$ cat config.mk
export PLATFORM = asap7
export DESIGN_NAME = time_set_ctrl
export DESIGN_NICKNAME = d
export VERILOG_FILES = /design/src/rtl/time_pkg.sv /design/src/rtl/btn_debounce.sv /design/src/rtl/time_set_ctrl.sv
export SDC_FILE = /design/constraint.sdc
export NUM_CORES = 1
export LEC_CHECK = 0
export BUFFER_PORTS_ARGS = -buffer_cell BUFx4_ASAP7_75t_R
export CORE_MARGIN = 1
export CORE_UTILIZATION = 47
export CORNER = WC
export DETAILED_ROUTE_END_ITERATION = 8
export GPL_ROUTABILITY_DRIVEN = 0
export MAX_ROUTING_LAYER = M5
export PLACE_DENSITY = 0.66
export REMOVE_ABC_BUFFERS = 1
export SLEW_MARGIN = 20
export SYNTH_ARGS = -nofsm -noshare
export SYNTH_HDL_FRONTEND = slang
export SYNTH_SLANG_ARGS = --single-unit
$ cat constraint.sdc
# times in ps, capacitances in fF
create_clock -name i_clk -period 1100 [get_ports i_clk]
set_input_delay 165 -clock i_clk [delete_from_list [all_inputs] [get_ports i_clk]]
set_output_delay 165 -clock i_clk [all_outputs]
set_load 1 [all_outputs]
$ cat src/rtl/time_pkg.sv
// time_pkg: shared FSM states, edit-field codes, BCD limits and BCD inc/dec helpers
// Helpers treat an 8-bit value as two BCD digits {tens, units}; anything
// outside 00..lim (including non-decimal digits) is clamped to 00.
package time_pkg;
    typedef enum logic [1:0] {RUN, EDIT_H, EDIT_M, EDIT_S} state_t;

    localparam logic [1:0] FLD_NONE = 2'd0;
    localparam logic [1:0] FLD_H    = 2'd1;
    localparam logic [1:0] FLD_M    = 2'd2;
    localparam logic [1:0] FLD_S    = 2'd3;

    localparam logic [7:0] HOURS_MAX  = 8'h23;
    localparam logic [7:0] MINSEC_MAX = 8'h59;

    function automatic logic bcd_ok(input logic [7:0] v, input logic [7:0] lim);
        return (v[7:4] <= 4'd9) && (v[3:0] <= 4'd9) && (v <= lim);
    endfunction

    function automatic logic [7:0] bcd_inc(input logic [7:0] v, input logic [7:0] lim);
        return (!bcd_ok(v, lim) || v == lim) ? 8'h00 :
               (v[3:0] == 4'd9) ? {v[7:4] + 4'd1, 4'd0} : v + 8'd1;
    endfunction

    function automatic logic [7:0] bcd_dec(input logic [7:0] v, input logic [7:0] lim);
        return !bcd_ok(v, lim) ? 8'h00 :
               (v == 8'h00) ? lim :
               (v[3:0] == 4'd0) ? {v[7:4] - 4'd1, 4'd9} : v - 8'd1;
    endfunction
endpackage

$ cat src/rtl/btn_debounce.sv
// btn_debounce: 2-FF synchroniser, consecutive-cycle debounce and rising-edge press pulse
// Ports: i_clk, i_reset (async, active-high), i_btn (raw button),
//        o_press (one-cycle pulse, registered, on debounced rising edge).
module btn_debounce #(
    parameter int DEBOUNCE_CYCLES = 250_000
) (
    input  logic i_clk,
    input  logic i_reset,
    input  logic i_btn,
    output logic o_press
);
    localparam int CW = (DEBOUNCE_CYCLES > 1) ? $clog2(DEBOUNCE_CYCLES) : 1;
    localparam logic [CW-1:0] CNT_MAX = CW'(DEBOUNCE_CYCLES - 1);

    logic r_s1, r_s2, r_db, r_db_q, r_press;
    logic [CW-1:0] r_cnt;

    always_ff @(posedge i_clk or posedge i_reset) begin
        if (i_reset) begin
            r_s1    <= 1'b0;
            r_s2    <= 1'b0;
            r_db    <= 1'b0;
            r_db_q  <= 1'b0;
            r_press <= 1'b0;
            r_cnt   <= '0;
        end else begin
            r_s1    <= i_btn;
            r_s2    <= r_s1;
            r_db_q  <= r_db;
            r_press <= r_db & ~r_db_q;
            // any cycle matching the accepted level restarts the count
            if (r_s2 == r_db) begin
                r_cnt <= '0;
            end else if (r_cnt == CNT_MAX) begin
                r_cnt <= '0;
                r_db  <= r_s2;
            end else begin
                r_cnt <= r_cnt + 1'b1;
            end
        end
    end

    assign o_press = r_press;
endmodule

$ cat src/rtl/time_set_ctrl.sv
// time_set_ctrl: 1 Hz tick, midnight rollover and three-button time edit for the BCD clock
// Ports: i_clk, i_reset (async, active-high); i_btn_mode/up/down raw buttons;
//        i_cur_* current BCD time; o_tick count enable; o_load strobe with o_set_* digits;
//        o_edit_field (0 run, 1 h, 2 m, 3 s); o_blink field blink phase.
module time_set_ctrl
    import time_pkg::*;
#(
    parameter int CLK_HZ          = 25_000_000,
    parameter int DEBOUNCE_CYCLES = 250_000,
    parameter int BLINK_HALF      = 12_500_000
) (
    input  logic       i_clk,
    input  logic       i_reset,
    input  logic       i_btn_mode,
    input  logic       i_btn_up,
    input  logic       i_btn_down,
    input  logic [3:0] i_cur_h_t,
    input  logic [3:0] i_cur_h_u,
    input  logic [3:0] i_cur_m_t,
    input  logic [3:0] i_cur_m_u,
    input  logic [3:0] i_cur_s_t,
    input  logic [3:0] i_cur_s_u,
    output logic       o_tick,
    output logic       o_load,
    output logic [3:0] o_set_h_t,
    output logic [3:0] o_set_h_u,
    output logic [3:0] o_set_m_t,
    output logic [3:0] o_set_m_u,
    output logic [3:0] o_set_s_t,
    output logic [3:0] o_set_s_u,
    output logic [1:0] o_edit_field,
    output logic       o_blink
);
    localparam int PW = (CLK_HZ > 1) ? $clog2(CLK_HZ) : 1;
    localparam int BW = (BLINK_HALF > 1) ? $clog2(BLINK_HALF) : 1;
    localparam logic [PW-1:0] PRE_MAX   = PW'(CLK_HZ - 1);
    localparam logic [BW-1:0] BLINK_MAX = BW'(BLINK_HALF - 1);

    state_t        r_state, w_state;
    logic [PW-1:0] r_pre, w_pre;
    logic [BW-1:0] r_bcnt, w_bcnt;
    logic          r_tick, w_tick, r_load, w_load, r_blink, w_blink;
    logic [7:0]    r_h, r_m, r_s, w_h, w_m, w_s;
    logic [7:0]    w_h_adj, w_m_adj, w_s_adj;
    logic          w_mode, w_up, w_down, w_inc, w_dec, w_edit, w_midnight;

    btn_debounce #(.DEBOUNCE_CYCLES(DEBOUNCE_CYCLES)) u_mode (
        .i_clk(i_clk), .i_reset(i_reset), .i_btn(i_btn_mode), .o_press(w_mode));
    btn_debounce #(.DEBOUNCE_CYCLES(DEBOUNCE_CYCLES)) u_up (
        .i_clk(i_clk), .i_reset(i_reset), .i_btn(i_btn_up), .o_press(w_up));
    btn_debounce #(.DEBOUNCE_CYCLES(DEBOUNCE_CYCLES)) u_down (
        .i_clk(i_clk), .i_reset(i_reset), .i_btn(i_btn_down), .o_press(w_down));

    // mode masks up/down; simultaneous up+down cancel
    assign w_inc      = w_up & ~w_down & ~w_mode;
    assign w_dec      = w_down & ~w_up & ~w_mode;
    assign w_edit     = (r_state != RUN);
    assign w_midnight = ({i_cur_h_t, i_cur_h_u, i_cur_m_t, i_cur_m_u, i_cur_s_t, i_cur_s_u} == 24'h235959);
    assign w_h_adj    = w_inc ? bcd_inc(r_h, HOURS_MAX)  : w_dec ? bcd_dec(r_h, HOURS_MAX)  : r_h;
    assign w_m_adj    = w_inc ? bcd_inc(r_m, MINSEC_MAX) : w_dec ? bcd_dec(r_m, MINSEC_MAX) : r_m;
    assign w_s_adj    = w_inc ? bcd_inc(r_s, MINSEC_MAX) : w_dec ? bcd_dec(r_s, MINSEC_MAX) : r_s;

    always_comb begin
        w_state = r_state;
        w_h     = r_h;
        w_m     = r_m;
        w_s     = r_s;
        w_load  = 1'b0;
        w_tick  = !w_edit && (r_pre == PRE_MAX);
        w_pre   = (!w_edit && r_pre != PRE_MAX) ? r_pre + 1'b1 : '0;
        w_bcnt  = (w_edit && r_bcnt != BLINK_MAX) ? r_bcnt + 1'b1 : '0;
        w_blink = w_edit & (r_blink ^ (r_bcnt == BLINK_MAX));
        case (r_state)
            RUN: begin
                if (w_mode) begin
                    w_state       = EDIT_H;
                    {w_h, w_m, w_s} = {i_cur_h_t, i_cur_h_u, i_cur_m_t, i_cur_m_u, i_cur_s_t, i_cur_s_u};
                    w_blink       = 1'b1;
                end else if (w_tick && w_midnight) begin
                    w_load = 1'b1;
                    w_h    = '0;
                    w_m    = '0;
                    w_s    = '0;
                end
            end
            // a field change restarts the blink period without flipping the phase
            EDIT_H: begin
                w_h = w_h_adj;
                if (w_mode) begin
                    w_state = EDIT_M;
                    w_bcnt  = '0;
                    w_blink = r_blink;
                end
            end
            EDIT_M: begin
                w_m = w_m_adj;
                if (w_mode) begin
                    w_state = EDIT_S;
                    w_bcnt  = '0;
                    w_blink = r_blink;
                end
            end
            default: begin
                w_s = w_s_adj;
                if (w_mode) begin
                    w_state = RUN;
                    w_load  = 1'b1;
                    w_bcnt  = '0;
                    w_blink = 1'b0;
                end
            end
        endcase
    end

    always_ff @(posedge i_clk or posedge i_reset) begin
        if (i_reset) begin
            r_state <= RUN;
            r_pre   <= '0;
            r_bcnt  <= '0;
            r_tick  <= 1'b0;
            r_load  <= 1'b0;
            r_blink <= 1'b0;
            r_h     <= '0;
            r_m     <= '0;
            r_s     <= '0;
        end else begin
            r_state <= w_state;
            r_pre   <= w_pre;
            r_bcnt  <= w_bcnt;
            r_tick  <= w_tick;
            r_load  <= w_load;
            r_blink <= w_blink;
            r_h     <= w_h;
            r_m     <= w_m;
            r_s     <= w_s;
        end
    end

    assign o_tick       = r_tick;
    assign o_load       = r_load;
    assign o_blink      = r_blink;
    assign o_set_h_t    = r_h[7:4];
    assign o_set_h_u    = r_h[3:0];
    assign o_set_m_t    = r_m[7:4];
    assign o_set_m_u    = r_m[3:0];
    assign o_set_s_t    = r_s[7:4];
    assign o_set_s_u    = r_s[3:0];
    assign o_edit_field = (r_state == EDIT_H) ? FLD_H :
                          (r_state == EDIT_M) ? FLD_M :
                          (r_state == EDIT_S) ? FLD_S : FLD_NONE;
endmodule

After elaboration in Yosys (flattened, before gate mapping)
Cells that the tools add are included.
- muxes and demuxes: 54
- eq/ne operators: 24
- add/subtract/negate cells: 17
- reductions and logical operators: 35
- bitwise operators: 19
- magnitude comparators: 9
- operator list (kind ; count):
    $mux 8 ; 25
    $mux 18 ; 6
    $mux 24 ; 3
    $add 18x1->18 const B ; 3
    $eq 18x18->1 const B ; 3
    $pmux 8 s2 ; 3
    $add 25x1->25 const B ; 1
    $eq 25x25->1 const B ; 1
    $mux 25 ; 1
    $ne 25x25->1 const B ; 1
    $add 24x1->24 const B ; 1
    $add 8x1->8 const B ; 3
    $eq 24x22->1 const B ; 1
    $eq 24x24->1 const B ; 1
    $le 4x4->1 const B ; 6
    $logic_not 8->1 ; 3
    $ne 24x24->1 const B ; 1
    $sub 8x1->8 const B ; 3
    $eq 8x7->1 const B ; 2
    $le 8x7->1 const B ; 2
    $mux 2 ; 7
    $add 4x1->4 const B ; 3
    $eq 4x4->1 const B ; 3
    $logic_not 4->1 ; 3
    other kinds (24) ; 72
- logic and storage cells: 185
- register bits after elaboration: 147
- input port bits: 29
- output and inout bits: 29

Logic depth before layout (Yosys ltp)
Gate-level depths: netlist (run 1).
- depth after elaboration: 8
- gate-level depth with buffers: 8
- depth with buffers taken out: 6

Hierarchy
A second synthesis (run 1) with hierarchy kept.
- cells, all modules: 874
- area, all modules: 123.157 sq um
- by module, submodules not included (module ; sequential area each (sq um) ; instances ; area an instance (sq um) ; cells an instance):
    time_set_ctrl ; 29.568 ; 1 ; 74.781 ; 568
    btn_debounce ; 8.719 ; 3 ; 16.125 ; 102

Least setup slack after synthesis (run 1)
Ideal clock, no wire load.
- path type: register to register
- start: register u_up.r_cnt[0]
- end: register u_up.r_cnt[17]
- arrival time: 522.8 ps
- setup time: 34.1 ps
- clock period less this slack: 556.9 ps
- stages on the path, launching flop included: 8
- slack: 543.1 ps
- data required time: 1065.9 ps
- buffers on the path: 1
- cells stage by stage: DFFASRHQNx1 > OR5x1 > OR5x1 > BUFx3 > OR3x1 > OR4x1 > XOR2x2 > AND2x2
- cells in the longest elaborated chain, start to end: 3
- elaborated cells on any way between the ends: 4
- classes of those cells: add/sub: 1; eq/ne: 1; mux: 2
- RTL lines (item ; RTL line ; text):
    start: declaration ; btn_debounce.sv:16 ; logic [CW-1:0] r_cnt;
    start signal: assignment ; btn_debounce.sv:38 ; r_cnt <= r_cnt + 1'b1;
    $add 18x1->18 or $eq 18x18->1 (tied branches) ; btn_debounce.sv:38, btn_debounce.sv:34 ;
    $mux 18 * ; btn_debounce.sv:34 ; end else if (r_cnt == CNT_MAX) begin
    $mux 18 * ; btn_debounce.sv:32 ; if (r_s2 == r_db) begin
Mark *: on every way between the ends. The rest lies on a longest branch, timed or not.
A chain may end at the register's enable or synchronous reset.

Worst setup path in the final report (run 1)
Same ends and word-level chain as after synthesis.

==> summary by stage, run 1 <==
STA
The hold violation total from the final report came to 0. The worst path in the final design needs a cycle of 585.4 ps, including I/O delays and setup. The worst pin sits at a relative slew slack of a little over a quarter. Once routing completed, OpenROAD measured the worst setup slack at 514.6 ps. The summed negative setup slack over all endpoints is 0 ps. Setup repair after global routing left no endpoint under its margin.

Timing would allow up to 1708 MHz. The worst path uses 53.22% of the clock period. The clock skew after layout is 8.967 ps. For the pin with the worst max-slew slack, the measured transition is 235.1 ps. The tightest hold path in the finished design has a slack of between 50 and 60 ps. The total count of max-transition violations in the final report is 0.

The final-report setup violation count is 0.

Layout
At the end of the flow, the number of nets in the layout was 1094. In the final layout, the share of cells above drive strength 1 is 24.58%. After the flow finishes, the layout carries non-filler instances totaling roughly 1.2k. The layout overhead on the synthesized area is 15.44%. The core utilization of the finished layout is 55.60%.

The number of antenna diodes in the final layout is 0. The finished layout cell area is 143.5 um2.

Clocking
The clock network latency to the later pin of the worst-skew pair is 125 ps. The total number of H-tree levels is 4. The post-CTS setup buffer count is 0. The number of cells upsized or downsized after cts is 0. The CTS tree is built. The clock net in this run drives a total of 147 sinks. Clock-pin slew was measured on the worst setup and hold paths at 25 ps. The root cell of the clock tree is BUFx4_ASAP7_75t_R. The number of CTS-inserted buffers is 17.

The number of hold buffers added after CTS was 0. No sink is reached through more buffers than the 2 on the longest clock path.

Floorplan
The starting utilization of the core area is between 40% and 50%. The standard-cell row count is 59. Measured along the y axis, the die boundary spans about 18 um. The die boundary width is 18.26 um. The area of the die is 333.5 um2.

The standard cell core area is 258.1 um2. The top-level port count is 58.

Routing
After detailed routing, the average wire length per cell comes to 2.013 um. The first routing iteration left 209 violations. Wires add up to 2.407 mm.

The number of iterations in the first detailed-routing pass is 4. The M2 layer wirelength in the final routing is 998 um. Summed over all nets, wire length on M4 after detailed routing comes to 189 um. After detailed routing, the number of remaining DRC violations is 0. After detailed routing, the number of vias per cell comes to 7.364.

The total via count after detailed routing is 8807. Summed over all nets, wire length on M3 after detailed routing comes to 1.195 mm. The detail route stage leaves a number of antenna-violating nets equal to 0.

Worst setup path
For this run, the slowest stage of the critical path takes around 120 ps. The arrival time reported for the critical path endpoint is 677 ps. The critical setup path kind is flip-flop to flip-flop. The kind of end point of the critical path is a flip-flop. Grouping stages by cell kind, the critical path spends the most delay in simple AND/OR/NAND/NOR gates. By instance count, the cell type seen most on the critical path is OR5x1_ASAP7_75t_R. The worst register-to-register path ends at u_up.r_cnt[17]. The critical path goes through OR5x1, OR5x1, OR3x1, OR4x1, XOR2x2, AND2x2. Among all stages on the critical path, the largest delay is contributed by DFFASRHQNx1_ASAP7_75t_R.

STA classifies the critical path startpoint as a flip-flop. The maximum fanout count along the critical path is 7. The critical path contains buffers and inverters numbering 0 combined. The required arrival time at the worst endpoint is between 1000 and 1500 ps. In this run the critical register-to-register path is launched from u_up.r_cnt[0]. The worst register-to-register path has a depth of 6. The worst setup slack for register-to-register paths is 515 ps.

Synth
The mean post-synth cell area is between 0.1 and 0.15 um2. Counting distinct cell types in the post-synthesis netlist gives 37. Sequential cells were found to cover 44.83% of the synthesized design area.

Counting flops and latches in the post-synthesis netlist gives roughly 150. The async set-reset flop share out of synthesis is 100.0%. The main flop type after synthesis is DFFASRHQNx1_ASAP7_75t_R. Synthesis produced 879 cells. The count of synthesis-stage warnings from yosys is 1. The area of the mapped netlist is around 120 um2.

Global route
The via count of the first global-routing pass was a little under 8k. The routing usage on M4 is 2.363%. For this run, global-route usage on M2 was measured as 21.97%. The first global-routing pass estimated 3.950 mm of wire.

For this run, global-route usage on M3 was measured as between 10% and 20%. The total grt overflow is 0. The maximum number of pins on one net before global-route repair is 85. The busiest layer in global routing is M2. Global routing used approximately 11% of the available tracks across all layers.

Status
The run finished with clean final reports.

Power and ir drop
The power per standard cell area is roughly 1400 mW/mm2. The leakage component of the power is between 1500 and 2000 nW. The worst-case IR drop observed on VDD is 0.001057 V.

Summing internal, switching and leakage power gives 204.5 uW.

Min path
The worst-case hold path end point is u_up.r_s1. The class of the worst hold path is primary input to flip-flop. The number of cells traversed by the worst hold path is 1. The launch point of the worst hold path is i_btn_up.

Place
Port buffering added 57 buffers. The post-detailed-placement half-perimeter wirelength is 1.720 mm. The total placed cells including tap cells is ~1.2k. Summing all placed instances gives a cell area of 137.5 um2. The pre-CTS setup slack is 490.7 ps.

Run
The total of max-cap violations is 0.
[worst max path at each step]
stage | start | end | slack, ps | cells past startpoint
floorplan | i_reset | o_blink | 233 | 1
global placement | i_cur_s_u[1] | r_s[4] | 495 | 7
detailed placement | i_cur_s_t[3] | r_s[3] | 491 | 7
CTS | u_up.r_cnt[0] | u_up.r_cnt[17] | 516 | 6
global route | u_up.r_cnt[0] | u_up.r_cnt[17] | 502 | 6
finish | u_up.r_cnt[0] | u_up.r_cnt[17] | 515 | 6
[cell type report]
class,instances,area (um2)
fillers,1385,114.6
multi-input cells,611,62.10
flip-flops and latches,147,55.72
tie cells,147,6.430
repair buffers,60,6.226
clock buffers,19,3.718
inverters,81,3.587
well taps,118,3.441
clock inverters,13,2.260
[synth_stat cells (all sizes together), types with 12 or more instances]
master	count	share of area [%]
OA21	23	1.9
AOI21	16	1.5
XOR2	25	3.2
DFFASRHQN	147	45
AND3	107	7.5
NOR2	13	0.96
BUF	39	2.3
NAND2	86	6.1
AO21	38	2.7
INV	81	2.9
OR2	38	2.7
XNOR2	12	1.6
AND4	23	1.9
OAI21	20	1.9
OR5	19	1.8
OA211	19	1.8
OR4	30	2.5
AND2	48	3.4
OR3	53	3.7
[cell usage in the layout (no fill, tap or decap), drive strengths merged, types with 12 or more instances in the layout]
cell type / count
XNOR2: 12
OR4: 30
AO21: 38
AOI21: 16
INV: 90
OR2: 38
OR5: 19
TIEHI: 147
AND2: 48
AND3: 107
XOR2: 25
BUF: 79
NOR2: 13
OAI21: 20
OA211: 19
OR3: 53
NAND2: 86
DFFASRHQN: 147
AND4: 23
OA21: 23
[worst register-to-register path, stage delays in order, from the launching register on]
cell and delay, ps:
DFFASRHQNx1_ASAP7_75t_R 116, OR5x1_ASAP7_75t_R 94, OR5x1_ASAP7_75t_R 113, OR3x1_ASAP7_75t_R 77, OR4x1_ASAP7_75t_R 72, XOR2x2_ASAP7_75t_R 54
AND2x2_ASAP7_75t_R 27
[routing by layer]
| layer | vias up | part of all wire [%] |
|---|---|---|
| M6 | 0 | 0 |
| M4 | 34 | 7.9 |
| M2 | 5031 | 41 |
| M7 | - | 0 |
| M3 | 438 | 50 |
| M1 | 3304 | - |
| M5 | 0 | 1.0 |
[where the power goes]
part / switching, mW / total (mW) / internal, mW / leakage (nW)
Clock: 0.0561 / 0.118 / 0.0613 / 101
Combinational: 0.00766 / 0.0129 / 0.00396 / 1250
Sequential: 0.00103 / 0.0741 / 0.0727 / 282
[state kept, by name, indices dropped and copies added, names as in the netlist, 2 cells and up]
name	count
r_pre	25
r_bcnt	24
u_down.r_cnt	18
u_mode.r_cnt	18
u_up.r_cnt	18
r_h	8
r_m	8
r_s	8
r_state	2
[cell families after synthesis]
group / Yosys count / synth area share [%]
simple gates: 425 / 31.43
compound gates: 148 / 13.64
flops: 147 / 44.83
buf+inv: 120 / 5.173
xor+xnor: 37 / 4.786
fa+ha+maj: 1 / 0.1056
other cells: 1 / 0.03519
(Power assumes the default switching activity.)
==> run 2, diff against run 1 <==
- ABC_AREA: default -> 1
- PLACE_DENSITY: 0.66 -> 0.69
- clock period: 1100 -> 527 ps (I/O delays scaled with it)
==> summary by stage, run 2 <==
Clocking
The CTS tree is built. TritonCTS created 17 clock buffers. Clock-pin slew was measured on the worst setup and hold paths at 25 ps. The total number of H-tree levels is 4. The root cell of the clock tree is BUFx4_ASAP7_75t_R. The clock net sink count is 147. The clock network latency to the later pin of the worst-skew pair is 127 ps.

The longest clock path from root to sink contains 2 buffers.

Layout
The post-layout net count is 1307. The finished layout holds 1417 standard cells, fillers aside. The library cell used most frequently in the layout, excluding fill and tap cells, is INVx1_ASAP7_75t_R. The register with the highest flop count is r_pre. The core utilization of the finished layout is 55.24%.

Leaving out fill and tap cells, the most frequent cells in the layout are INVx1_ASAP7_75t_R, DFFASRHQNx1_ASAP7_75t_R, TIEHIx1_ASAP7_75t_R. The register with the most flip-flops in the layout has 25 of them. The layout overhead on the synthesized area is 15.76%. The largest registers in the layout are r_pre (25), r_bcnt (24).

The number of antenna repair diodes is 0. Cells with a size suffix above 1 make up 21.30% of the layout. The final-layout fill cell count is 1551.

Synth
The area of the mapped netlist is 138.9 um2. The netlist uses 42 different library cells. The total of flip-flops plus latches after synthesis is ~150. The cell taking the most area after synthesis is DFFASRHQNx1_ASAP7_75t_R.

The commonest cells after synthesis are INVx1_ASAP7_75t_R, DFFASRHQNx1_ASAP7_75t_R, NAND2x1_ASAP7_75t_R. Summing the areas of all compound-gate instances in the mapped netlist gives 16.97% of the synthesized area. Of all flip-flops after synthesis, the portion carrying an async set or reset was 100.0%. The mean post-synth cell area is 0.1322 um2.

The number of instances in the synthesized netlist is 1051. After synthesis, the largest family of logic cells by area is simple AND/OR/NAND/NOR gates. For this run, the leading register cell type out of synthesis is DFFASRHQNx1_ASAP7_75t_R. After Yosys synthesis, full adders, half adders and majority gates account for 0% of the synthesized area. Summed over its instances, the top area cell type makes up 40.10% of the synthesized netlist area. Summing the sequential cell areas from Yosys gives 40.10% of the chip area. Ranked by total cell area, the synthesized netlist is headed by DFFASRHQNx1_ASAP7_75t_R, NAND2x1_ASAP7_75t_R, OAI21x1_ASAP7_75t_R.

The synthesized netlist devotes 2.424% of its cell area to XOR and XNOR gates. The simple-gate share of the synthesized area is 33.39%. The most common cell in the netlist is INVx1_ASAP7_75t_R. The count of synthesis-stage warnings from yosys is 1.

Place
The post-detailed-placement half-perimeter wirelength is 1.936 mm. During placement, the flow inserted port buffers numbering 57. At the placement stage, the worst setup path has a slack of roughly 52 ps. In this run, placement finished with an instance count of between 1k and 1.5k.

Run
The total of max-cap violations is 0.

Routing
The M2 layer wirelength in the final routing is between 1 and 1.5 mm. The DRC violation total after the first TritonRoute iteration is 172. In the routed design, unresolved DRC markers number 0.

The detail route stage leaves a number of antenna-violating nets equal to 0. The via density per instance is 6.591. The pre-antenna-repair detailed-routing pass consisted of 4 iterations.

The average detailed-routed wire length per instance is 1.757 um. For this block, the via count after detailed routing is about 9.3k. The final wirelength is 2.490 mm. The M3 layer wire length in the routed design is about 1.2 mm. The highest metal layer carrying signal wires in the routed design is M5. After detailed routing, the M4 layer carries 196 um of wire.

Floorplan
Measured along the y axis, the die boundary spans 19.19 um. The die covers between 300 and 400 um2. 58 I/O pins were placed. The starting utilization of the core area is 47.72%. The standard-cell row count is 63. The die is 19.19 um wide.

The standard cell core area is 291.2 um2.

Worst setup path
Along the worst path, the maximum fanout reaches 14. The required arrival time at the worst endpoint is 621 ps. The peak per-stage delay on the critical path is 115 ps. The worst setup path is launched from a flip-flop.

The kind of end point of the critical path is a flip-flop. The cell type of the slowest stage on the worst timing path is DFFASRHQNx1_ASAP7_75t_R. Among the stages of the critical path, the cell type that occurs most often is NOR2x1_ASAP7_75t_R.

The arrival time reported for the critical path endpoint is 577 ps. The critical setup path kind is flip-flop to flip-flop. The signal on the critical path passes through INVx1, NOR2x1, NAND2x1, NOR2x1, NAND3x1, NOR2x1, NOR2x1, BUFx3, OA21x2, OA21x2.

STA
The achievable clock frequency is 2068 MHz. The time the worst path needs with I/O delays and setup is 483.5 ps. The relative max-transition margin is 44.12%. The transition time at the pin with the least slew margin is 178.8 ps. Setup violations remaining at the end of the flow were counted as 0. The clock skew after layout is 8.322 ps.

Across all setup checks in the final design, the least slack found is 43.52 ps. The total count of max-transition violations in the final report came to 0. The worst-case hold slack is 6.304 ps.

The summed negative setup slack over all endpoints is 0 ps. The portion of the clock cycle consumed by the worst path in the final layout is 91.74%. The hold violation total from the final report was 0. Setup repair after global routing left no endpoint under its margin.

Power and ir drop
The fraction of power spent switching nets is a little under a third. The part of the total power dissipated in the clock network is 57.4%. The internal power is 282.4 uW. The sequential fraction of design power is about 36%. Power spread over the standard cell area amounts to 2599 mW/mm2. The fraction of power consumed by combinational cells is 6.2%. For this design the total switching power over the nets is around 130 uW. The maximum VDD drop is 0.001424 V. The analysis attributes to cell leakage a power of 1835 nW.

Global route
Entering global routing, the biggest net connects 51 pins. The global routing usage summed across all routing layers is approximately 11%. The global-route wire length before repair is 4.089 mm.

The via count of the first global-routing pass is between 8k and 9k. The total grt overflow is 0.

Min path
The class of the worst hold path is primary input to async pin.

Status
The run finished with clean final reports.
[run 2: cell type report]
class	count	area [um2]	area share (%)
inverter	174	8.019	4.985
sequential	147	55.72	34.64
clock buffer	18	3.543	2.203
tie	147	6.430	3.997
clock inverter	14	2.129	1.323
tap	126	3.674	2.284
multi-input combinational	708	73.34	45.59
timing repair buffer	83	7.990	4.967
[run 2: repair_timing]
item	in CTS	in global routing
gates resized for setup	0	0
hold buffers	8	0
setup buffers	0	0
endpoints found under the hold margin	5	0
setup endpoints to repair	0	0
[run 2: kinds of logic after synthesis]
logic type | count (synthesis)
and+or+nand+nor | 476
xor gates and xnor gates | 21
other | 1
DFF | 147
buffers and inverters | 195
AOI/OAI and AO/OA | 211
[run 2: through the flow]
step	power, mW	area [um2]
after floorplan	0.1730	143.5
after global placement	0.1810	154.6
after detailed placement	0.1811	154.6
after CTS	0.4216	160.8
after global routing	0.4322	160.8
final	0.4180	160.8
[run 2: worst max-delay path, delay by kind of cell, from the launching register on]
family | cells | cell delay [ps]
compound gates | 2 | 72
flops | 1 | 115
simple gates | 6 | 165
buf+inv | 2 | 97
[run 2: power groups by stage]
stage | sequential, mW | clock, mW | combinational [mW]
floorplan | 0.156 | 0 | 0.0170
global placement | 0.156 | 0 | 0.0252
detailed placement | 0.156 | 0 | 0.0253
CTS | 0.152 | 0.243 | 0.0261
global route | 0.152 | 0.252 | 0.0281
finish | 0.152 | 0.240 | 0.0261
[run 2: path summary, 6_finish.rpt]
path | from | endpoint | slack (ps) | cells past startpoint
setup / recovery | r_pre[10] | r_pre[16] | 44 | 10
max in group asynchronous | i_reset | u_up.r_cnt[11] | 364 | 3
setup reg to reg | r_pre[10] | r_pre[16] | 44 | 10
min in group i_clk | i_btn_up | u_up.r_s1 | 14 | 3
hold / removal | i_reset | u_mode.r_cnt[14] | 6 | 2
hold reg to reg | u_up.r_s1 | u_up.r_s2 | 67 | 1
[run 2: per-layer routing]
metal  GRT usage [%]  up-vias
M1                 -     3723
M2             20.18     5223
M3             17.13      361
M4             2.691       33
M5             1.753        0
M6                 -        0
M7                 -        -
==> run 3, diff against run 2 <==
- PLACE_DENSITY: 0.69 -> 0.68
- SYNTH_HIERARCHICAL: default -> 1
- SYNTH_MINIMUM_KEEP_SIZE: default -> 0
==> summary by stage, run 3 <==
Synth
After synthesis, the mean cell area works out to about 0.13 um2. The total of flip-flops plus latches after synthesis is 147. For this run, asynchronously set or reset flops after synthesis account for 100.0%. Yosys attributes the largest share of cell area to DFFASRHQNx1_ASAP7_75t_R, NOR2x1_ASAP7_75t_R, NAND2x1_ASAP7_75t_R. The most common cell in the netlist is INVx1_ASAP7_75t_R. The count of synthesis-stage warnings from yosys is 35. The cell count after synthesis came out at 1091. The synthesized netlist occupies a cell area of about 140 um2.

Summed over its instances, the top area cell type makes up around 39% of the synthesized netlist area. After synthesis, the most frequently instantiated cells are INVx1_ASAP7_75t_R, DFFASRHQNx1_ASAP7_75t_R, NOR2x1_ASAP7_75t_R. The sequential cell area fraction in the yosys report is approximately two fifths.

Of all cell types, the one taking the most synthesized area is DFFASRHQNx1_ASAP7_75t_R. The main flop type after synthesis is DFFASRHQNx1_ASAP7_75t_R. In this run, distinct cell masters in the synthesized netlist total 38.

Worst setup path
Together, buffers and inverters on the worst path number 1. The launching element type of the critical path is a flip-flop. Data arrives at the worst endpoint at 570 ps. The worst setup path is of the flip-flop to flip-flop kind. STA puts the critical path data required time at 619 ps.

For this design, the slowest cell found on the critical path is DFFASRHQNx1_ASAP7_75t_R. Walking the worst path, the cells encountered are NOR2x1, NAND2x2, NOR2x2, NAND3x2, NOR2x2, NOR2x1, BUFx3, OA21x2, OA21x2. The worst setup path is captured at a flip-flop. Broken down by cell family, the worst path's largest delay share belongs to simple AND/OR/NAND/NOR gates.

The worst setup slack for register-to-register paths is 49 ps. The peak per-stage delay on the critical path is 104 ps. In this run the worst path has a maximum fanout of 20.

Power and ir drop
The power per standard cell area is approximately 2600 mW/mm2. The leakage component of the power is 1863 nW. The maximum VDD drop is roughly 0.0019 V. Total power for the finished layout comes to around 420 uW.

Floorplan
The standard-cell row count is 64. The floorplan step set the die width to 19.45 um. The core region is 300.5 um2.

For this configuration, the core starts out at a cell density of 47.62%. The top-level port count is 58. The die covers roughly 380 um2. The die outline height is between 15 and 20 um.

Global route
The total overflow left after global routing is 0. The via count of the first global-routing pass came to 8889. The global routing usage summed across all routing layers is a little over a tenth. Entering global routing, the biggest net connects 45 pins. The first global-routing pass estimated 4.229 mm of wire.

Clocking
The root cell of the clock tree is BUFx4_ASAP7_75t_R. The number of cells upsized or downsized after cts is 0. The clock network latency to the later pin of the worst-skew pair is roughly 130 ps. The total of hold buffers inserted after clock tree synthesis is 6. The clock tree buffer depth is 2. The total number of H-tree levels is 4. TritonCTS built the clock tree.

The clock transition time at the flip-flop clock pins of the worst setup and hold paths is 24 ps. Buffers inserted during clock tree synthesis total 17. The clock drives 147 sinks. In this run the post-CTS setup repair buffer count came out at 0.

STA
The portion of the clock cycle consumed by the worst path in the final layout is 90.72%. Setup repair after global routing left no endpoint under its margin. For the pin with the worst max-slew slack, the measured transition is 165.3 ps. The relative max-transition margin is 48.35%.

The total count of max-transition violations in the final report is 0. Setup violations remaining at the end of the flow were counted as 0. The clock skew after layout is 8.841 ps.

Static timing analysis puts the maximum clock frequency at ~2100 MHz. The hold violation total from the final report is 0. The tightest hold path in the finished design has a slack of 8.455 ps. The setup slack after layout is 48.93 ps.

Counting I/O delays and the setup requirement, the final critical path takes 478.1 ps. The summed negative setup slack over all endpoints is 0 ps.

Place
The number of buffers inserted by port buffering is 57. Timing analysis after detailed placement gives a worst setup slack of 51.15 ps. The placed standard-cell area is about 160 um2. After legalization and detailed placement, the total HPWL measured 1.934 mm. The total placed cells including tap cells is 1423.

Layout
The layout overhead on the synthesized area is 15.28%. In the final layout, the registers with the most flip-flops are r_pre (25), r_bcnt (24). The number of flip-flops in the largest register is 25.

The finished cells cover 164.9 um2. Once layout is complete, the cells apart from fillers number ~1.5k. Counting flops per register, the top entry is r_pre. Cells fill 54.89% of the core in the end. Fill cells in the final layout number 1607. The number of antenna repair diodes is 0. The library cells used most frequently in the layout, excluding fill and tap cells, are INVx1_ASAP7_75t_R, DFFASRHQNx1_ASAP7_75t_R, TIEHIx1_ASAP7_75t_R. In the final layout, the share of cells above drive strength 1 is 23.15%.

The leading cell type in the layout, fill and taps excluded is INVx1_ASAP7_75t_R. After the last flow step, the layout net total stands at 1352.

Routing
The residual DRC count is 0. For this block, wires on M2 add up to 1.082 mm. The M3 layer wire length in the routed design is 1.189 mm.

After detailed routing, the average wire length per cell comes to 1.700 um. The DRC violation total after the first TritonRoute iteration is 173. The number of iterations in the first detailed-routing pass is 4.

Dividing the detail-routed via count by the number of cells gives 6.458. Detailed routing inserted a total of 9448 vias. The final wirelength is 2.487 mm. Wire segments on M4 add up to 174 um in the final route. The count of nets left with antenna violations once routing finished came out at 0.

Run
The total of max-cap violations is 0.

Status
The flow ran to the end, and the final reports show no timing, DRC or antenna violations.

Min path
The class of the worst hold path is primary input to async pin.
run 3: changes by cell type after synthesis, moves of 7 or more:
cell	delta
NOR2x1_ASAP7_75t_R	+44
AND3x1_ASAP7_75t_R	-37
NOR2x2_ASAP7_75t_R	+7
INVx2_ASAP7_75t_R	+10
AO21x1_ASAP7_75t_R	-13
OAI21x1_ASAP7_75t_R	+20
AND3x2_ASAP7_75t_R	+10
OA21x2_ASAP7_75t_R	-10
OR4x1_ASAP7_75t_R	-8
NAND2x1_ASAP7_75t_R	+26
NAND2x2_ASAP7_75t_R	+12
OR3x1_ASAP7_75t_R	-9
run 3: tightest hold or removal path, cell delays in order:
cell and delay (ps):
BUFx2_ASAP7_75t_R 23, BUFx4_ASAP7_75t_R 43, INVx1_ASAP7_75t_R 28
run 3: kinds of logic (layout without fill, tap and decap cells):
logic type	count (synthesis)	count (layout)	synth area share [%]
compound gates	207	207	16.51
xor+xnor	23	23	2.578
buf+inv	199	300	7.021
flops	147	147	38.95
other cells	4	147	0.1223
simple gates	511	511	34.82
run 3: final cells by class:
cell class	count	area, um2	share of cell area [%]
inverters	182	8.515	5.163
clock inverters	9	0.8165	0.4950
tie cells	147	6.430	3.899
repair buffers	87	8.223	4.986
clock buffers	22	4.359	2.643
flip-flops and latches	147	55.72	33.79
well taps	128	3.732	2.263
multi-input cells	741	77.13	46.76
run 3: final timing paths:
kind,start,end,cells after the start
worst max-delay path,r_pre[2],r_pre[14],9
worst min-delay path,i_reset,u_mode/r_db_q,3
worst max register to register,r_pre[2],r_pre[14],9
worst min register to register,u_down/r_s1,u_down/r_s2,1
max in group asynchronous,i_reset,r_pre[5],4
min in group i_clk,i_cur_h_u[1],r_h[1],4
run 3: power by group:
group / internal [mW] / switching (mW)
logic: 0.00797 / 0.0176
clock network: 0.141 / 0.102
registers: 0.148 / 0.00190
total: 0.298 / 0.122
run 3: per-layer routing:
| layer | global-route usage (%) | share of wire, % | up-vias |
|---|---|---|---|
| M1 | - | - | 3770 |
| M2 | 21.13 | 44 | 5285 |
| M3 | 16.01 | 48 | 356 |
| M4 | 2.008 | 7.0 | 37 |
| M5 | 1.787 | 1.6 | 0 |
| M6 | - | 0 | 0 |
| M7 | - | 0 | - |
